--- src/rtl/lc3b_types.sv ---
// Shared LC-3b datapath types and constants.
// Holds the word type, the fetch-stage state encoding and the reset PC.
package lc3b_types;

    typedef logic [15:0] lc3b_word;

    typedef enum logic [1:0] {
        RESET = 2'd0,
        FETCH = 2'd1,
        HOLD  = 2'd2,
        DRAIN = 2'd3
    } lc3b_fetch_state;

    localparam lc3b_word LC3B_RESET_PC = 16'h0000;

    // Instruction addresses are word aligned; bit 0 is always dropped.
    function automatic lc3b_word align_pc(input lc3b_word addr);
        return {addr[15:1], 1'b0};
    endfunction

endpackage

--- src/rtl/fetch_skid_buffer.sv ---
// Single-entry skid buffer for a fetched instruction and its PC+2.
// Captures a response that arrives while decode is stalled.
module fetch_skid_buffer
    import lc3b_types::*;
(
    input  logic     clk,
    input  logic     reset_n,
    input  logic     load,
    input  logic     clear,
    input  lc3b_word load_ir,
    input  lc3b_word load_pc2,
    output lc3b_word ir,
    output lc3b_word pc2,
    output logic     valid
);

    // Clear wins over load so a redirect can never leave a stale entry behind.
    always_ff @(posedge clk) begin
        if (!reset_n) begin
            ir    <= 16'h0000;
            pc2   <= 16'h0000;
            valid <= 1'b0;
        end else if (clear) begin
            ir    <= 16'h0000;
            pc2   <= 16'h0000;
            valid <= 1'b0;
        end else if (load) begin
            ir    <= load_ir;
            pc2   <= load_pc2;
            valid <= 1'b1;
        end else begin
            ir    <= ir;
            pc2   <= pc2;
            valid <= valid;
        end
    end

endmodule

--- src/rtl/instruction_fetch.sv ---
// LC-3b fetch stage: owns the PC, drives the instruction memory port and
// loads the IF/ID register, handling stall, redirect and multi-cycle memory.
module instruction_fetch
    import lc3b_types::*;
(
    input  logic     clk,
    input  logic     reset_n,
    input  logic     stall,
    input  logic     redirect,
    input  lc3b_word redirect_pc,
    output lc3b_word imem_address,
    output logic     imem_read,
    input  lc3b_word imem_rdata,
    input  logic     imem_resp,
    output lc3b_word ir_out,
    output lc3b_word pc_out,
    output logic     if_bubble
);

    lc3b_fetch_state state_r, state_next_s;
    lc3b_word        pc_r, pc_next_s;
    lc3b_word        target_r, target_next_s;
    lc3b_word        ir_next_s, pc_out_next_s;
    logic            bubble_next_s;
    logic            skid_load_s, skid_clear_s, skid_valid_s;
    lc3b_word        skid_ir_s, skid_pc2_s;
    lc3b_word        pc_plus2_s, redirect_aligned_s;

    assign pc_plus2_s         = pc_r + 16'd2;
    assign redirect_aligned_s = align_pc(redirect_pc);

    // The memory port depends only on registered state, never on stall/redirect.
    assign imem_address = pc_r;
    assign imem_read    = (state_r == FETCH) || (state_r == DRAIN);

    fetch_skid_buffer u_skid (
        .clk      (clk),
        .reset_n  (reset_n),
        .load     (skid_load_s),
        .clear    (skid_clear_s),
        .load_ir  (imem_rdata),
        .load_pc2 (pc_plus2_s),
        .ir       (skid_ir_s),
        .pc2      (skid_pc2_s),
        .valid    (skid_valid_s)
    );

    // Next-state, next-PC and next IF/ID contents.
    always_comb begin
        state_next_s  = state_r;
        pc_next_s     = pc_r;
        target_next_s = target_r;
        ir_next_s     = ir_out;
        pc_out_next_s = pc_out;
        bubble_next_s = if_bubble;
        skid_load_s   = 1'b0;
        skid_clear_s  = 1'b0;

        case (state_r)
            RESET: begin
                pc_next_s     = LC3B_RESET_PC;
                target_next_s = LC3B_RESET_PC;
                ir_next_s     = 16'h0000;
                pc_out_next_s = 16'h0000;
                bubble_next_s = 1'b1;
                skid_clear_s  = 1'b1;
                state_next_s  = FETCH;
            end
            FETCH: begin
                if (redirect) begin
                    ir_next_s     = 16'h0000;
                    bubble_next_s = 1'b1;
                    if (imem_resp) begin
                        pc_next_s = redirect_aligned_s;
                    end else begin
                        target_next_s = redirect_aligned_s;
                        state_next_s  = DRAIN;
                    end
                end else if (imem_resp) begin
                    pc_next_s = pc_plus2_s;
                    if (stall) begin
                        skid_load_s  = 1'b1;
                        state_next_s = HOLD;
                    end else begin
                        ir_next_s     = imem_rdata;
                        pc_out_next_s = pc_plus2_s;
                        bubble_next_s = 1'b0;
                    end
                end else if (!stall) begin
                    ir_next_s     = 16'h0000;
                    bubble_next_s = 1'b1;
                end else begin
                    state_next_s = FETCH;
                end
            end
            HOLD: begin
                if (redirect) begin
                    skid_clear_s  = 1'b1;
                    pc_next_s     = redirect_aligned_s;
                    ir_next_s     = 16'h0000;
                    bubble_next_s = 1'b1;
                    state_next_s  = FETCH;
                end else if (!stall) begin
                    ir_next_s     = skid_ir_s;
                    pc_out_next_s = skid_pc2_s;
                    bubble_next_s = ~skid_valid_s;
                    skid_clear_s  = 1'b1;
                    state_next_s  = FETCH;
                end else begin
                    state_next_s = HOLD;
                end
            end
            DRAIN: begin
                // The read in flight must complete; only the latest target survives.
                if (redirect) begin
                    ir_next_s     = 16'h0000;
                    bubble_next_s = 1'b1;
                    target_next_s = redirect_aligned_s;
                end else begin
                    target_next_s = target_r;
                end
                if (imem_resp) begin
                    pc_next_s    = redirect ? redirect_aligned_s : target_r;
                    state_next_s = FETCH;
                end else begin
                    state_next_s = DRAIN;
                end
            end
            default: begin
                state_next_s = RESET;
            end
        endcase
    end

    // State, PC and IF/ID registers with synchronous reset.
    always_ff @(posedge clk) begin
        if (!reset_n) begin
            state_r   <= RESET;
            pc_r      <= LC3B_RESET_PC;
            target_r  <= LC3B_RESET_PC;
            ir_out    <= 16'h0000;
            pc_out    <= 16'h0000;
            if_bubble <= 1'b1;
        end else begin
            state_r   <= state_next_s;
            pc_r      <= pc_next_s;
            target_r  <= target_next_s;
            ir_out    <= ir_next_s;
            pc_out    <= pc_out_next_s;
            if_bubble <= bubble_next_s;
        end
    end

endmodule

--- config.mk ---
export PLATFORM = ihp-sg13g2
export DESIGN_NAME = instruction_fetch
export DESIGN_NICKNAME = d
export VERILOG_FILES = /design/src/rtl/lc3b_types.sv /design/src/rtl/fetch_skid_buffer.sv /design/src/rtl/instruction_fetch.sv
export SDC_FILE = /design/constraint.sdc
export NUM_CORES = 1
export LEC_CHECK = 0
export ABC_AREA = 0
export ABC_CLOCK_PERIOD_IN_PS = 1600
export BUFFER_PORTS_ARGS = -buffer_cell sg13g2_buf_2
export CORE_MARGIN = 35
export CORE_UTILIZATION = 44
export DETAILED_ROUTE_END_ITERATION = 12
export PLACE_DENSITY = 0.71
export SYNTH_ARGS = -nofsm -noshare
export SYNTH_HDL_FRONTEND = slang
export SYNTH_SLANG_ARGS = --single-unit
--- constraint.sdc ---
create_clock -name clk -period 1.6 [get_ports clk]
set_clock_uncertainty 0.15 [all_clocks]
set_input_delay 0.08 -clock clk [delete_from_list [all_inputs] [get_ports clk]]
set_output_delay 0.08 -clock clk [all_outputs]
set_load 0.01 [all_outputs]
== After elaboration in Yosys (flattened, before gate mapping) ==
Index checks and enable logic that the tools add are counted.
Word-level totals
  flip-flop bits (word level): 100
  output and inout bits: 50
Operators by class
  add/sub/neg operators: 1
  equality and inequality tests: 18
  mux-type cells: 48
  bitwise logic cells: 2
  reductions and logical operators: 10
Operators by type and width (count)
  16-bit 2-to-1 mux: 20
  16-bit one-hot mux with 4 select lines: 2
  16-bit one-hot mux with 3 select lines: 2
  2-bit != test, second input constant: 10
  16-bit by 2-bit adder with 16-bit output, second input constant: 1
  2-bit 2-to-1 mux: 8
  3-bit != test, second input constant: 5
  1-bit 2-to-1 mux: 13
  3-bit AND reduction: 4
  2-bit one-hot mux with 4 select lines: 1
  6-bit AND reduction: 1
  3-bit nonzero test: 2
  2-bit == test, second input constant: 2
  1-bit one-hot mux with 4 select lines: 1
  2-bit by 1-bit == test with 1-bit output, second input constant: 1
  2-bit logical NOT: 1
  1-bit NOT: 2
  1-bit one-hot mux with 2 select lines: 1
  2-bit OR reduction: 1
  1-bit logical OR: 1

== Longest topological paths before layout ==
Gate-level depths: netlist (run 1).
  depth in word-level cells: 5
  gate-level depth with buffers: 9
  gate-level depth less buffers: 5

== By module ==
A second synthesis (run 1) with hierarchy kept.
Unflattened totals
  cell total of the unflattened synthesis: 628
  area total of the unflattened synthesis: 10295.5 sq um
Modules (own cells, without submodules)
  instruction_fetch: instances 1, cells an instance 484, area each 7385.3 sq um, seq. area each 3282.2 sq um
  fetch_skid_buffer: instances 1, cells an instance 144, area each 2910.3 sq um, seq. area each 1616.6 sq um

== Least setup slack after synthesis (run 1) ==
Ideal clock, no wire load.
  path type: reg-to-reg
  from: register pc_r[1], in the netlist imem_address[1]
  to: register pc_r[15], in the netlist imem_address[15]
  library setup time: 0.138 ns
  arrival time: 1.049 ns
  slack: 0.263 ns
  cell stages (with the launch flop): 8
  buffers on the path: 2
  cells stage by stage: dfrbpq_1 > buf_16 > nand4_1 > buf_4 > nor4_2 > nand2_2 > a21o_1 > a221oi_1
On the way
  word-level cells in the longest chain between the ends: 4
RTL lines
  start, declared: line instruction_fetch.sv:21  | lc3b_word pc_r, pc_next_s;
  start signal, assigned: line instruction_fetch.sv:146  | pc_r <= pc_next_s;
  16-bit by 2-bit adder with 16-bit output: line instruction_fetch.sv:29  | assign pc_plus2_s = pc_r + 16'd2;
  16-bit 2-to-1 mux: line instruction_fetch.sv:79  | end else if (imem_resp) begin
  16-bit 2-to-1 mux: line instruction_fetch.sv:70  | if (redirect) begin
  16-bit one-hot mux with 4 select lines: line instruction_fetch.sv:59  | case (state_r)
Every way passes these cells. The select of a mux whose other input is x is not followed.
A chain may end at the register's enable or synchronous reset.

== Final worst setup path (run 1) ==
  from: register pc_r[2], in the netlist imem_address[2]
  to: register pc_out[11]
On the way
  word-level cells in the longest chain between the ends: 5
RTL lines
  16-bit by 2-bit adder with 16-bit output: line instruction_fetch.sv:29
  16-bit 2-to-1 mux: line instruction_fetch.sv:81  | if (stall) begin
  16-bit 2-to-1 mux: line instruction_fetch.sv:79
  16-bit 2-to-1 mux: line instruction_fetch.sv:70
  16-bit one-hot mux with 3 select lines: line instruction_fetch.sv:59
  end signal, assigned: line instruction_fetch.sv:149  | pc_out <= pc_out_next_s;
  end, declared: line instruction_fetch.sv:16  | output lc3b_word pc_out,
Every way passes these cells. The select of a mux whose other input is x is not followed.

==> results of run 1 <==
-- sequential cells by signal, summed over array words and instances (netlist names) --
| register | flops |
|---|---|
| if_bubble | 1 |
| imem_address | 16 |
| ir_out | 16 |
| pc_out | 16 |
| state_r | 2 |
| target_r | 16 |
| u_skid.ir | 16 |
| u_skid.pc2 | 16 |
| u_skid.valid | 1 |
-- per-layer routing --
| metal | vias to the layer above | part of all wire, % | wire [µm] |
|---|---|---|---|
| Metal1 | 2903 | - | - |
| Metal2 | 2479 | 51 | 12270 |
| Metal3 | 146 | 46 | 11080 |
| Metal4 | 2 | 3.4 | 811 |
| Metal5 | - | 0.045 | 11 |
-- critical path, delay by kind of cell, from the launching register on --
kind / cells / cell delay, ns
buffers and inverters: 1 / 0.17
and+or+nand+nor: 3 / 0.51
DFF: 1 / 0.26
xor gates and xnor gates: 1 / 0.25
AOI/OAI and AO/OA: 1 / 0.06
-- power groups by stage --
stage               Sequential [µW]  Combinational [µW]  Clock, µW
CTS                            3540                 649       2320
floorplan                      3580                 383          0
finish                         3550                 649       2290
global placement               3570                 584          0
global route                   3550                 718       2420
detailed placement             3580                 592          0
-- synthesized netlist by cell type (2+ instances only) --
library cell	count
nand4_1	4
nor3_1	33
xor2_1	3
buf_8	6
nor2_2	2
and3_1	5
nand3_1	6
inv_1	17
nand2_1	78
dfrbpq_1	100
a22oi_1	17
and2_1	10
a221oi_1	45
mux2_1	15
nor2b_1	36
nand2b_1	26
xnor2_1	11
a21oi_1	63
nor2_1	44
nor4_1	2
buf_1	21
buf_2	26
o21ai_1	76
buf_4	10
a21o_1	6
-- kinds of logic after synthesis --
logic type	share of synthesized area, %
DFF	46.57
other	0.06899
AOI/OAI and AO/OA	20.81
muxes	2.587
buffers and inverters	7.969
xor gates and xnor gates	1.932
and+or+nand+nor	20.06
-- stage by stage --
| stage | utilization [%] | worst slack [ns] | cells | hold WS, ns |
|---|---|---|---|---|
| global placement | 51.62 | 0.1446 | 889 | 0.1088 |
| finish | 57.55 | 0.08554 | 953 | 0.1345 |
| global route | 57.55 | 0.01019 | 953 | 0.1508 |
| CTS | 57.55 | 0.1183 | 953 | 0.1362 |
| floorplan | - | 0.2629 | 771 | 0.03360 |
| detailed placement | 51.62 | 0.1284 | 889 | 0.1140 |
-- path summary, 6_finish.rpt --
kind	start	endpoint	slack (ns)
hold / removal	target_r[0]	target_r[0]	0.13
setup / recovery	imem_address[2]	pc_out[11]	0.09
setup reg to reg	imem_address[2]	pc_out[11]	0.09
hold reg to reg	target_r[0]	target_r[0]	0.13
-- cell type report --
type,count,area (µm²)
Clock buffer,17,749.3
Fill cell,1307,9919
Sequential cell,100,4899
Multi-Input combinational cell,488,4776
Inverter,18,103.4
Timing Repair Buffer,218,2132
Clock inverter,12,65.32
Tie cell,100,725.8
==> reports/results.ini, run 1 <==
[outcome]
status = finished, violations left
violations = max-fanout violations

[routing]
vias_per_cell = 5.803
drt_wl_total_um = 24180
drc = 0
wl_per_cell_um = 25.37
ant_nets = 0
vias = 5530
drt_iter0_markers = 300
dr.pass1.iters = 5

[sta]
drv_fanout = 1
fmax_ghz = 0.6603
slew_headroom_pct = 88.40
setup_viol = 0
report.final.slew_viol_count = 0
min_period_ns = 1.514
worst_pin_slew_ns = 0.2909
period_share_pct = 94.65
finalHoldViolCount = 0
fin_tns_setup_ns = 0
grt_setup_unrepaired = no

[clock_network]
root_buffer = buf_8
numCtsBuffers = 17
clock_path_buffers = 2
cts_sinks = 100
clk_pin_slew_ns = 0.03
cts_resized = 0
clk_latency_ns = 0.30
h-tree-depth = 4
cts_tree = done
hold_buffers = 35
cts_setup_buffers = 0

[floorplan]
nWellTaps = 0
fp.dieH_um = 224.6
dieWidth_um = 224.6
ios = 87
rows = 40
start_util_pct = 45.02
dieArea_um2 = 50460
core_um2 = 23370

[global_routing]
grt_max_degree = 17
grt_first_pass_wirelength_um = 37190
grt_overflow = 0
grt_busiest_layer = Metal2
grt_pass1_vias = 5646
grt_antenna_before_repair = 0
gr-usage-metal2_pct = 14.89
gr-usage-all-layers_pct = 6.287
use_metal4_pct = 0.1266
metal3_usage_pct = 10.53

[setup_path]
critical_path.max_fanout = 7
cpMaxStageDelayCell = dfrbpq_1
cp_slowest_stage_delay_ns = 0.26
r2r.worst_path.cells = 6
worstPathRequired_ns = 1.63
worstSetupStartpointType = flip-flop
critPathArrivalTime_ns = 1.55
crit_chain = nand4_1, buf_1, nor4_1, xnor2_1, nand2b_1, a21oi_1
endpoint_kind = flip-flop
path_class = flip-flop to flip-flop

[finish]
stdcell_area_um2 = 13450
drive_gt1_share_pct = 12.49
final_cell_mix = 100 x dfrbpq_1, 100 x tiehi, 92 x buf_2, 87 x buf_1, 78 x nand2_1
antennaDiodeCount = 0
syn2layout_area_growth_pct = 27.85
nNetsFinal = 980

[logic_synthesis]
ys_warn_count = 1
synth_top_area_share_pct = 46.57
yosysTopAreaCell = dfrbpq_1
syn_inst = 672
syn_area_um2 = 10520
synth_flop_cell = dfrbpq_1
synth_cell_type_count = 35
yosysSeqAreaShare_pct = 46.57
synth_area_leaders = dfrbpq_1 47%, o21ai_1 6.6%, a221oi_1 6.2%
synth.avg_cell_area_um2 = 15.65
synth.ff_latch_count = 100

[flow_run]
drv_cap = 0

[place]
place_congestion = 0.5200
io_buffers = 85
placed_area_um2 = 12060
dpl.hpwl_um = 19090

[power]
swShare_pct = 18.17
switchingPower_uw = 1177
combPwrFrac_pct = 10.0
ir_worst_vdd_mv = 17.46
powerDensity_nw_per_um2 = 481.8
seqPwrFrac_pct = 54.7
p_int_uw = 5302
cellLeakagePower_uw = 0.6939
clkPwrFrac_pct = 35.3
p_total_uw = 6480

[min_path]
hold_depth = 2
min_path_type = flip-flop to flip-flop

No activity file was read; power rests on OpenSTA's default activity.
==> run 2: changes to the inputs <==
Settings changed: CORE_UTILIZATION 44 to 58, PLACE_DENSITY 0.71 to 0.88.
==> reports/results.ini, run 2 (synthesized netlist as in run 1, its figures left out) <==
[clock_network]
cts_sinks = 100  ; unchanged
clk_pin_slew_ns = 0.04  ; about the same
numCtsBuffers = 17  ; unchanged
root_buffer = buf_4
clk_latency_ns = 0.34  ; +0.04 ns
clock_path_buffers = 2  ; unchanged
cts_tree = done
h-tree-depth = 4  ; unchanged

[sta]
drv_fanout = 1  ; unchanged
period_share_pct = 96.37  ; +1.7 points
worst_pin_slew_ns = 0.4038  ; +0.1129 ns
setup_viol = 0  ; unchanged
finalHoldViolCount = 0  ; unchanged
slew_headroom_pct = 83.90  ; -4.5 points
grt_setup_unrepaired = no
min_period_ns = 1.542  ; +0.02748 ns
fmax_ghz = 0.6485  ; -1.8%
fin_tns_setup_ns = 0  ; unchanged
report.final.slew_viol_count = 0  ; unchanged

[finish]
nNetsFinal = 971  ; -0.92%
fin_util_pct = 75.13  ; +18 points
fill_cells = 719  ; -45%
syn2layout_area_growth_pct = 23.35
multi_input_area_um2 = 4779  ; about the same
drive_gt1_share_pct = 12.39  ; -0.093 points
antennaDiodeCount = 0  ; unchanged
stdcell_count = 944  ; -0.94%
final_cell_mix = 100 x dfrbpq_1, 100 x tiehi, 93 x buf_2, 80 x buf_1, 78 x nand2_1
seqCellArea_um2 = 4899  ; unchanged

[floorplan]
core_um2 = 17270  ; -26%
dieArea_um2 = 41890  ; -17%
fp.dieH_um = 204.7  ; -8.9%
start_util_pct = 60.90  ; +16 points
nWellTaps = 0  ; unchanged
dieWidth_um = 204.7  ; -8.9%
ios = 87  ; unchanged
rows = 34  ; -15%

[min_path]
whs_endpoint = target_r[0]
min_path_type = flip-flop to flip-flop
hp-start = target_r[0]
hold_depth = 2  ; unchanged

[global_routing]
grt_antenna_before_repair = 0  ; unchanged
grt_max_degree = 17  ; unchanged
grt_first_pass_wirelength_um = 39670  ; +6.7%
grt_pass1_vias = 5817  ; +3.0%
grt_overflow = 0  ; unchanged
gr-usage-all-layers_pct = 8.012  ; +1.7 points

[power]
p_int_uw = 4547  ; -14%
clkPwrFrac_pct = 25.3  ; -10 points
cellLeakagePower_uw = 0.3557  ; -49%
switchingPower_uw = 1074  ; -8.8%
ir_worst_vdd_mv = 7.182  ; -59%
seqPwrFrac_pct = 63.0  ; +8.3 points
powerDensity_nw_per_um2 = 433.1  ; -10%
combPwrFrac_pct = 11.7  ; +1.7 points
swShare_pct = 19.10  ; +0.93 points

[setup_path]
path_class = input pin to flip-flop
crit_chain = dlygate4sd3_1, buf_2, buf_1, buf_2, buf_1, nand2b_1, a22oi_1, o21ai_1, o21ai_1, a21oi_1
reg2reg_from = imem_address[7]
regToRegSetupSlack_ns = 0.08  ; about the same
critical_path.max_fanout = 7  ; unchanged
worstPathRequired_ns = 1.66  ; +0.03 ns
r2r_end = pc_out[11]
r2r.worst_path.cells = 6  ; unchanged
critPathArrivalTime_ns = 1.61  ; +0.06 ns
worstSetupStartpointType = input pin
cpMaxStageDelayCell = dlygate4sd3_1
cp_slowest_stage_delay_ns = 0.35  ; +0.09 ns
endpoint_kind = flip-flop

[place]
place_inst = 877  ; -1.3%
place_congestion = 0.5103  ; -1.9%
io_buffers = 85  ; unchanged
dpl.hpwl_um = 19960  ; +4.5%

[outcome]
violations = max-fanout violations
status = finished, violations left

[routing]
dr.pass1.iters = 5  ; unchanged
vias_per_cell = 6.231  ; +7.4%
wl_per_cell_um = 27.20  ; +7.2%
vias = 5882  ; +6.4%
drc = 0  ; unchanged
drt_iter0_markers = 482  ; +61%
drt_wl_total_um = 25680  ; +6.2%
ant_nets = 0  ; unchanged

[flow_run]
drv_cap = 0  ; unchanged

-- run 2: cell count changes in the layout (fill, tap and decap cells not counted), sizes merged --
cell,delta
buf,-10
dlygate4sd3,+1
-- run 2: stage by stage --
step	area, µm²	hold WS, ns	setup slack, ns	total power [µW]
after detailed placement	11910	0.1163	0.09467	4162
after CTS	12950	0.1301	0.07090	5625
final	12980	0.1360	0.05805	5621
after global placement	11910	0.1064	0.1548	4131
after floorplan	11240	0.03360	0.2629	3967
after global routing	12980	0.1225	0.01315	5797
-- run 2: what timing repair did --
action                                 CTS  global route
hold buffers                            36             0
gates resized for setup                  0             2
setup buffers                            0             2
setup endpoints to repair                0             6
endpoints found under the hold margin   66             0
-- run 2: area by class of cell --
type	count	area share, %
tie cells	100	5.593
repair buffers	209	15.51
clock buffers	17	3.020
multi-input cells	488	36.83
clock inverters	12	0.5034
inverters	18	0.7970
flip-flops and latches	100	37.75
-- run 2: power by group through the flow --
stage | Sequential (µW) | Combinational (µW) | Clock [µW]
after floorplan | 3580 | 383 | 0
after global placement | 3570 | 557 | 0
after detailed placement | 3580 | 582 | 0
final | 3540 | 657 | 1420
after global routing | 3550 | 718 | 1530
after CTS | 3540 | 642 | 1440
-- run 2: worst max-delay path by stage --
stage	start	endpoint	slack [ns]	depth (start not counted)
detailed placement	state_r[1]	ir_out[13]	0.09	5
finish	redirect	imem_address[4]	0.06	10
global placement	state_r[1]	imem_address[13]	0.15	7
global route	redirect	imem_address[4]	0.01	10
floorplan	imem_address[1]	imem_address[15]	0.26	7
CTS	imem_address[7]	imem_address[15]	0.07	6
-- run 2: worst max-delay path: cells and delay by family --
family,cells,cell delay (ns)
AO/OA/AOI/OAI,4,0.52
buffers and inverters,5,0.90
AND/OR/NAND/NOR,1,0.10
-- run 2: layer usage --
layer | wire (µm) | GRT usage, % | vias up
Metal3 | 10600 | 11.85 | 290
Metal1 | - | - | 2878
Metal2 | 13630 | 20.93 | 2712
Metal5 | 11 | 0 | -
Metal4 | 1436 | 0.2370 | 2
==> run 3: changes to the inputs <==
Settings changed: RECOVER_POWER set to 25.
==> reports/results.ini, run 3 (synthesized netlist as in run 1, its figures left out) <==
[outcome]
status = finished, violations left
violations = max-fanout violations

[sta]
grt_setup_unrepaired = no
fmax_ghz = 0.6537  ; +0.80%
finalHoldViolCount = 0  ; unchanged
min_period_ns = 1.530  ; -0.01219 ns
drv_fanout = 1  ; unchanged
report.final.slew_viol_count = 0  ; unchanged
slew_headroom_pct = 83.98  ; about the same
period_share_pct = 95.61  ; -0.76 points
fin_tns_setup_ns = 0  ; unchanged
setup_viol = 0  ; unchanged
worst_pin_slew_ns = 0.4018  ; -0.002058 ns

[setup_path]
path_class = flip-flop to flip-flop
worstPathRequired_ns = 1.67  ; about the same
worstSetupStartpointType = flip-flop
reg2reg_from = imem_address[7]
endpoint_kind = flip-flop
r2r.worst_path.cells = 6  ; unchanged
r2r_end = pc_out[11]
critPathArrivalTime_ns = 1.59  ; -0.02 ns
critical_path.max_fanout = 8  ; +1
regToRegSetupSlack_ns = 0.07  ; about the same

[routing]
drc = 0  ; unchanged
vias_per_cell = 6.237  ; +0.10%
wl_per_cell_um = 27.16  ; -0.14%
ant_nets = 0  ; unchanged
drt_wl_total_um = 25640  ; -0.14%
vias = 5888  ; +0.10%
drt_iter0_markers = 560  ; +16%
dr.pass1.iters = 4  ; -1

[min_path]
hold_depth = 2  ; unchanged
whs_endpoint = target_r[0]
hp-start = target_r[0]
min_path_type = flip-flop to flip-flop

[global_routing]
grt_overflow = 0  ; unchanged
gr-usage-all-layers_pct = 8.012  ; unchanged
grt_first_pass_wirelength_um = 39670  ; unchanged
grt_antenna_before_repair = 0  ; unchanged
grt_max_degree = 17  ; unchanged
grt_pass1_vias = 5817  ; unchanged

[power]
p_total_uw = 5606  ; -0.27%
ir_worst_vdd_mv = 7.204  ; +0.30%
powerDensity_nw_per_um2 = 434.2  ; +0.25%
cellLeakagePower_uw = 0.3534  ; -0.65%

[clock_network]
numCtsBuffers = 17  ; unchanged
cts_tree = done
root_buffer = buf_4
clk_pin_slew_ns = 0.04  ; about the same
h-tree-depth = 4  ; unchanged
clock_path_buffers = 2  ; unchanged
cts_sinks = 100  ; unchanged
clk_latency_ns = 0.34  ; about the same

[finish]
stdcell_area_um2 = 12910  ; -0.52%
antennaDiodeCount = 0  ; unchanged
final_cell_mix = 117 x buf_1, 100 x dfrbpq_1, 100 x tiehi, 78 x nand2_1, 76 x o21ai_1
nNetsFinal = 971  ; unchanged
syn2layout_area_growth_pct = 22.72
seqCellArea_um2 = 4899  ; unchanged
mostFrequentLayoutCell = buf_1
fill_cells = 747  ; +3.9%
drive_gt1_share_pct = 8.475  ; -3.9 points
multi_input_area_um2 = 4779  ; unchanged

[floorplan]
dieWidth_um = 204.7  ; unchanged
core_um2 = 17270  ; unchanged
fp.dieH_um = 204.7  ; unchanged
start_util_pct = 60.90  ; unchanged
ios = 87  ; unchanged
dieArea_um2 = 41890  ; unchanged
nWellTaps = 0  ; unchanged
rows = 34  ; unchanged

[place]
placed_area_um2 = 11910  ; unchanged
io_buffers = 85  ; unchanged
place_congestion = 0.5103  ; unchanged
dpl.hpwl_um = 19960  ; unchanged

[flow_run]
drv_cap = 0  ; unchanged

[run 3: cell count changes in the layout (fill, tap and decap cells not counted)]
cell,change
buf_2,-37
buf_1,+37
[run 3: through the flow]
| step | hold WS (ns) | setup WS, ns | std cells | util (%) |
|---|---|---|---|---|
| global placement | 0.1064 | 0.1548 | 877 | 68.95 |
| CTS | 0.1301 | 0.07090 | 942 | 75.00 |
| finish | 0.1364 | 0.07025 | 944 | 74.74 |
| floorplan | 0.03360 | 0.2629 | 771 | - |
| global route | 0.1225 | 0.01315 | 944 | 74.74 |
| detailed placement | 0.1163 | 0.09467 | 877 | 68.95 |
[run 3: area by class of cell]
cell class                 count  area share (%)
clock inverter                12          0.5060
sequential                   100           37.95
inverter                      18          0.8011
tie                          100           5.622
timing repair buffer         209           15.07
clock buffer                  17           3.036
multi-input combinational    488           37.02
[run 3: layer usage]
metal	vias to the layer above	track usage, %	wire length, µm
Metal1	2876	-	-
Metal2	2721	20.93	13590
Metal3	287	11.85	10600
Metal4	4	0.2370	1429
Metal5	-	0	19
[run 3: how the worst max path moves through the flow]
stage | start | to | slack (ns)
after floorplan | imem_address[1] | imem_address[15] | 0.26
after global placement | state_r[1] | imem_address[13] | 0.15
after detailed placement | state_r[1] | ir_out[13] | 0.09
after CTS | imem_address[7] | imem_address[15] | 0.07
after global routing | redirect | imem_address[4] | 0.01
final | imem_address[7] | pc_out[11] | 0.07
[run 3: repair_timing]
action / CTS / global route
endpoints found under the setup margin: 0 / 6
setup buffers: 0 / 2
hold buffers: 36 / 0
endpoints found under the hold margin: 66 / 0
gates resized for setup: 0 / 2
[run 3: worst max-delay path: stages, from the launching register on]
cell	delay [ns]
dfrbpq_1	0.24
nand4_1	0.13
buf_1	0.18
nor4_1	0.31
xnor2_1	0.22
nand2b_1	0.12
a21oi_1	0.06
[run 3: power by group]
| group | internal [µW] | switching [µW] |
|---|---|---|
| combinational | 262 | 383 |
| clock | 778 | 639 |
| sequential | 3500 | 46.4 |
| total | 4540 | 1070 |
